<file path="src/rtl/serial_demux_pkg.sv">
// -----------------------------------------------------------------------------
// serial_demux_pkg
//
// Shared types and constants for the serial frame demultiplexer and the
// seven-segment display helpers.
//
// Contents:
//   state_t      - frame FSM states (PARITY is only reachable when the design
//                  is built with PARITY_EN defined)
//   SSD_DIGITS   - active-low segment patterns for hex digits 0-F,
//                  bit order {g,f,e,d,c,b,a}
//   ssd_lookup() - hex digit to segment pattern
// -----------------------------------------------------------------------------
package serial_demux_pkg;

    typedef enum logic [2:0] {
        IDLE   = 3'd0,
        ADDR   = 3'd1,
        LEN    = 3'd2,
        DATA   = 3'd3,
        PARITY = 3'd4,
        DONE   = 3'd5
    } state_t;

    // A segment lights when its bit is 0.
    localparam logic [6:0] SSD_DIGITS [16] = '{
        7'b1000000,  // 0
        7'b1111001,  // 1
        7'b0100100,  // 2
        7'b0110000,  // 3
        7'b0011001,  // 4
        7'b0010010,  // 5
        7'b0000010,  // 6
        7'b1111000,  // 7
        7'b0000000,  // 8
        7'b0010000,  // 9
        7'b0001000,  // A
        7'b0000011,  // b
        7'b1000110,  // C
        7'b0100001,  // d
        7'b0000110,  // E
        7'b0001110   // F
    };

    function automatic logic [6:0] ssd_lookup(input logic [3:0] value);
        return SSD_DIGITS[value];
    endfunction

endpackage

</file>
<file path="src/rtl/hex_to_ssd.sv">
// -----------------------------------------------------------------------------
// hex_to_ssd
//
// Purely combinational hex digit to seven-segment decoder. It is shared by
// several display blocks, so it carries no clock or reset.
//
// Ports:
//   hex  in   4  digit value 0-F
//   seg  out  7  active-low segments, order {g,f,e,d,c,b,a}
// -----------------------------------------------------------------------------
module hex_to_ssd
    import serial_demux_pkg::*;
(
    input  logic [3:0] hex,
    output logic [6:0] seg
);

    assign seg = ssd_lookup(hex);

endmodule

</file>
<file path="src/rtl/serial_demux_ssd.sv">
// -----------------------------------------------------------------------------
// serial_demux_ssd
//
// Serial frame demultiplexer. A frame arrives MSB first on SerIn as
//   start bit (0), ADDR_W address bits, LEN_W length bits, L payload bits
// and, when built with PARITY_EN defined, one trailing even-parity bit that
// covers the address, length and payload bits.
// Payload bits are forwarded combinationally to ch_out[addr]. One frame bit
// is consumed on each rising clock edge where the clkPB strobe is high;
// with clkPB low everything holds. The remaining payload count is shown as a
// hex digit on ssd_result (low nibble of the length register).
//
// Build option:
//   PARITY_EN  adds the PARITY state and the parity_err output
//
// Parameters:
//   ADDR_W  channel address width, NUM_CH = 2**ADDR_W channels
//   LEN_W   payload length field width, up to 2**LEN_W-1 payload bits
//
// Ports:
//   clock        in   1       system clock, rising edge
//   reset        in   1       asynchronous active-low reset
//   clkPB        in   1       step enable from the debouncer
//   SerIn        in   1       serial frame input
//   ch_out       out  NUM_CH  demuxed data, only the addressed bit is live
//   SerOutValid  out  1       high while payload bits are routed
//   done         out  1       frame complete
//   busy         out  1       high in any state other than IDLE
//   ch_sel       out  ADDR_W  channel address of the current/last frame
//   ssd_result   out  7       remaining payload count, active-low segments
//   parity_err   out  1       (PARITY_EN only) parity check result of the
//                             last frame, valid while done is high
// -----------------------------------------------------------------------------
module serial_demux_ssd
    import serial_demux_pkg::*;
#(
    parameter  int ADDR_W = 2,
    parameter  int LEN_W  = 4,
    localparam int NUM_CH = 2 ** ADDR_W
) (
    input  logic              clock,
    input  logic              reset,
    input  logic              clkPB,
    input  logic              SerIn,
    output logic [NUM_CH-1:0] ch_out,
    output logic              SerOutValid,
    output logic              done,
    output logic              busy,
    output logic [ADDR_W-1:0] ch_sel,
    output logic [6:0]        ssd_result
`ifdef PARITY_EN
    ,
    output logic              parity_err
`endif
);

    // The bit counter walks through whichever header field is wider.
    localparam int FIELD_MAX = (ADDR_W > LEN_W) ? ADDR_W : LEN_W;
    localparam int CNT_W     = $clog2(FIELD_MAX + 1);

    localparam logic [CNT_W-1:0] ADDR_LAST = CNT_W'(ADDR_W - 1);
    localparam logic [CNT_W-1:0] LEN_LAST  = CNT_W'(LEN_W - 1);

    // Where the frame goes once the payload is exhausted (or was empty).
`ifdef PARITY_EN
    localparam state_t PAYLOAD_END = PARITY;
`else
    localparam state_t PAYLOAD_END = DONE;
`endif

    state_t            state;
    state_t            state_next;
    logic [ADDR_W-1:0] addr;
    logic [LEN_W-1:0]  len;
    logic [CNT_W-1:0]  cnt;

    // Register values after shifting in the current SerIn bit.
    logic [ADDR_W-1:0] addr_shift;
    logic [LEN_W-1:0]  len_shift;
    logic [3:0]        len_nibble;

    assign addr_shift = ADDR_W'({addr, SerIn});
    assign len_shift  = LEN_W'({len, SerIn});
    assign len_nibble = 4'(len);

`ifdef PARITY_EN
    logic parity_acc;
    logic parity_err_q;
`endif

    // -------------------------------------------------------------------------
    // Next-state and output decode
    // -------------------------------------------------------------------------
    always_comb begin
        // NOTE: every signal written here gets a default first, so no path
        // can leave one unassigned and infer a latch.
        state_next  = state;
        SerOutValid = 1'b0;
        ch_out      = '0;
        done        = 1'b0;

        if (clkPB) begin
            case (state)
                IDLE:   if (!SerIn) state_next = ADDR;
                ADDR:   if (cnt == ADDR_LAST) state_next = LEN;
                LEN: begin
                    if (cnt == LEN_LAST) begin
                        state_next = (len_shift == '0) ? PAYLOAD_END : DATA;
                    end
                end
                // The step that consumes the last payload bit takes len to 0.
                DATA:   if (len == LEN_W'(1)) state_next = PAYLOAD_END;
                PARITY: state_next = DONE;
                DONE:   state_next = IDLE;
                default: state_next = IDLE;
            endcase
        end

        case (state)
            DATA: begin
                SerOutValid  = 1'b1;
                ch_out[addr] = SerIn;
            end
            DONE:    done = 1'b1;
            default: ;
        endcase
    end

    assign busy   = (state != IDLE);
    assign ch_sel = addr;

    // -------------------------------------------------------------------------
    // State and datapath registers
    // -------------------------------------------------------------------------
    always_ff @(posedge clock or negedge reset) begin
        if (!reset) begin
            state <= IDLE;
            addr  <= '0;
            len   <= '0;
            cnt   <= '0;
        end else if (clkPB) begin
            // NOTE: sequential state uses non-blocking assignments so every
            // register samples the pre-edge values of its inputs.
            state <= state_next;
            case (state)
                IDLE: cnt <= '0;
                ADDR: begin
                    addr <= addr_shift;
                    cnt  <= (cnt == ADDR_LAST) ? '0 : cnt + CNT_W'(1);
                end
                LEN: begin
                    len <= len_shift;
                    cnt <= (cnt == LEN_LAST) ? '0 : cnt + CNT_W'(1);
                end
                DATA:    len <= len - LEN_W'(1);
                default: ;
            endcase
        end
    end

`ifdef PARITY_EN
    // Even parity: the XOR of all covered bits and the parity bit must be 0.
    always_ff @(posedge clock or negedge reset) begin
        if (!reset) begin
            parity_acc   <= 1'b0;
            parity_err_q <= 1'b0;
        end else if (clkPB) begin
            case (state)
                IDLE:             parity_acc   <= 1'b0;
                ADDR, LEN, DATA:  parity_acc   <= parity_acc ^ SerIn;
                PARITY:           parity_err_q <= parity_acc ^ SerIn;
                DONE:             parity_err_q <= 1'b0;
                default: ;
            endcase
        end
    end

    assign parity_err = parity_err_q;
`endif

    // -------------------------------------------------------------------------
    // Remaining-count display
    // -------------------------------------------------------------------------
    hex_to_ssd u_hex_to_ssd (
        .hex (len_nibble),
        .seg (ssd_result)
    );

endmodule

</file>
<file path="config.mk">
export PLATFORM = ihp-sg13g2
export DESIGN_NAME = serial_demux_ssd
export DESIGN_NICKNAME = d
export VERILOG_FILES = /design/src/rtl/serial_demux_pkg.sv /design/src/rtl/hex_to_ssd.sv /design/src/rtl/serial_demux_ssd.sv
export SDC_FILE = /design/constraint.sdc
export NUM_CORES = 1
export LEC_CHECK = 0
export BUFFER_PORTS_ARGS = -buffer_cell sg13g2_buf_2
export CAP_MARGIN = 20
export CORE_MARGIN = 25
export CORE_UTILIZATION = 30
export CTS_BUF_LIST = sg13g2_buf_4 sg13g2_buf_8
export DETAILED_ROUTE_END_ITERATION = 8
export PLACE_DENSITY = 0.59
export SKIP_LAST_GASP = 1
export SYNTH_ARGS = -nofsm -noshare
export SYNTH_HDL_FRONTEND = slang
export SYNTH_SLANG_ARGS = --single-unit
</file>
<file path="constraint.sdc">
create_clock -name clock -period 2.8 [get_ports clock]
set_input_delay 0.84 -clock clock [delete_from_list [all_inputs] [get_ports clock]]
set_output_delay 0.84 -clock clock [all_outputs]
set_load 0.01 [all_outputs]
</file>
==> summary.md <==
| Metric | Value |
|---|---|
| Req. time, crit path | `between 1.5 and 2 ns` |
| CORE AREA | `roughly 5400 um2` |
| Hold_ws | `roughly 0.33 ns` |
| Clock-pin slew on the worst setup and hold paths | `0.04 ns` |
| RSZ-0062 raised after global routing | `no` |
| Mapped Nets | `between 100 and 150` |
| Avg Cell Area, Syn | `between 10 and 15 um2` |
| Synthesized flop and latch total | `12` |
| Total chip power | `approximately 1.1 mW` |
| Crit-path most repeated cell | `buf_2` |
| CTS tree | `built` |
| Root buf cell | `buf_4` |
| CTS max path bufs | `2` |
| Router iterations before antenna repair | `4` |
| Lkg Pwr | `220.3 nW` |
| Worst Path Max Fanout | `5` |
| Fillers | `373` |
| Final net count | `between 150 and 200` |
| DIE HEIGHT | `125.7 um` |
| Area grow syn2layout | `12.24%` |
| Share of layout cells above drive strength 1 | `around 15%` |
| Buffers & Inverters on Critical Path | `2` |
| Synth area leader | `dfrbpq_1` |
| Largest stage delay on the critical path | `0.13 ns` |
| Post-synth top flop | `dfrbpq_1` |
| Slowest cell on crit path | `nor3_1` |
| Final TNS setup | `0 ns` |
| Mapped Area | `roughly 1700 um2` |
| Max-fanout violation count | `0` |
| Hold Crit Depth | `2` |
| Final Cycle Share | `around three quarters` |
| DRT antenna net count | `0` |
| Vias in the first global route | `about 1.0k` |
| Pwr dens | `about 550 nW/um2` |
| Worst-case vdd ir drop | `~2600 uV` |
| Worst setup EP type | `primary output` |
| Kind of critical path | `input port to primary output` |
| Post-synth top cells | `o21ai_1 (23), nor2_1 (18), a21oi_1 (16), dfrbpq_1 (12), nor3_1 (12)` |
| Arr. time, crit path | `1.27 ns` |
| Max Cap Viol | `0` |
| I/O Buffers | `19` |
| Post-detail-place hpwl | `~2.8 mm` |
| Worst-case reg-to-reg path depth | `6` |
| Endpoints failing setup | `0` |
| Worst hold path type | `flip-flop to flip-flop` |
| Total Routing Usage GR | `under 10%` |
| Fin. Hold Viols | `0` |
| Slew headroom | `a little under 90%` |
| First-pass GRT wire length | `a little under 6 mm` |
| Fmax | `473.5 MHz` |
| Pins Over Slew Limit | `0` |
| Drt wl/cell | `between 20 and 25 um` |
| # rows | `19` |
| Outcome | `completed` |
| Die width | `~130 um` |
| Final min period | `2.112 ns` |
| Dpl ws | `0.6901 ns` |
| Synth top area share | `~34%` |
| Critical Path Start Type | `input port` |
| CTS H-tree lvls | `1` |
| Slew @ Worst Pin | `around 0.30 ns` |
| Sequential area share after synthesis | `between 30% and 40%` |
| Synth cell types | `23` |
| # DRC | `0` |
| Worst-skew pair later-pin latency | `~0.17 ns` |
| Postcts setup bufs | `0` |
| Setup WS post-layout | `~0.7 ns` |
| Post-route design area | `1931 um2` |
| Total CTS buffers | `3` |
| Synth warn | `1` |
| Pin count of the biggest net entering global routing | `9` |
| Tap Cells | `0` |
| IO Count | `20` |
| # resized after CTS | `0` |
| GPL Wtd Cong | `0.5106` |
| Crit path max-delay family | `simple AND/OR/NAND/NOR gates` |
| Clock skew | `0.005645 ns` |
| Inserted Diodes | `0` |
| Final Non-Filler Cells | `approximately 160` |
| DP Area | `about 1900 um2` |
| Cells along the critical path | `buf_2 > nand2_1 > nor3_1 > buf_2` |
| Grt total ovfl | `0` |
| DRT iter0 DRCs | `40` |
| Vias per cell | `roughly 6.2` |
| Top cells by area, synth | `dfrbpq_1 (34%), o21ai_1 (12%), a21oi_1 (8.4%), nor2_1 (7.6%), nor3_1 (6.3%)` |
| Overall routed net length | `approximately 3.5 mm` |
| Initial Util | `between 30% and 40%` |
| Die ar. | `~16,000 um2` |
| Placed Cells incl. Taps | `roughly 160` |
| Vias | `between 900 and 1k` |
| Worst path depth | `4` |
| Util after Layout | `35.90%` |
| CTS Hold Bufs | `0` |
| Cell count after synthesis | `between 100 and 150` |
| Clock sink count | `12` |
| Initial antenna violation count | `0` |
| Most instantiated library cell after synthesis | `o21ai_1` |
-- sequential cells by signal, summed over array words and instances (netlist names) --
name,cells
ch_sel,2
cnt,3
len,4
state,3
-- area by class of cell --
type,instances,area [um2],share of cell area [%]
timing repair buffer,29,244.9,12.69
multi-input combinational,109,1011,52.35
sequential,12,587.9,30.45
clock buffer,3,43.55,2.256
inverter,8,43.55,2.256
-- worst register-to-register path, stage by stage, from the launching register on --
cell      delay (ns)
dfrbpq_1        0.24
buf_1           0.20
nor2_1          0.09
nor2b_1         0.09
o21ai_1         0.25
nand3b_1        0.15
nand3_1         0.07
-- kinds of logic after synthesis --
group / share of synthesized area [%]
and+or+nand+nor: 31.12
AOI/OAI and AO/OA: 23.31
buffers and inverters: 7.068
DFF: 34.18
muxes: 4.325
-- cell usage in the layout (no fill, tap or decap) --
cell,count
a21o_1,2
a21oi_1,16
a22oi_1,2
and2_1,2
buf_1,10
buf_2,19
buf_4,3
dfrbpq_1,12
inv_1,8
mux2_1,2
mux4_1,1
nand2_1,11
nand2_2,1
nand2b_1,6
nand3_1,2
nand3b_1,2
nand4_1,1
nor2_1,18
nor2b_1,6
nor2b_2,1
nor3_1,12
nor4_1,1
o21ai_1,23
-- path summary, 6_finish.rpt --
check | start | to | slack (ns)
hold reg to reg | ch_sel[1] | ch_sel[1] | 0.33
setup reg to reg | len[1] | state[1] | 1.59
hold / removal | ch_sel[1] | ch_sel[1] | 0.33
min in group asynchronous | reset | state[0] | 0.87
setup / recovery | SerIn | ch_out[2] | 0.69
max in group asynchronous | reset | len[2] | 1.61
-- metal layers --
| metal | global-route usage [%] | wire length, um | vias up |
|---|---|---|---|
| Metal5 | 0 | 0 | - |
| Metal4 | 0 | 51 | 0 |
| Metal3 | 5.478 | 1647 | 16 |
| Metal2 | 7.446 | 1821 | 446 |
| Metal1 | - | - | 531 |
-- where the power goes --
part	total (mW)	switching, mW	internal (mW)
registers	0.417	0.0691	0.348
clock network	0.0773	0.0376	0.0395
logic	0.560	0.320	0.241
total	1.06	0.426	0.629
No activity file was read; power rests on OpenSTA's default activity.
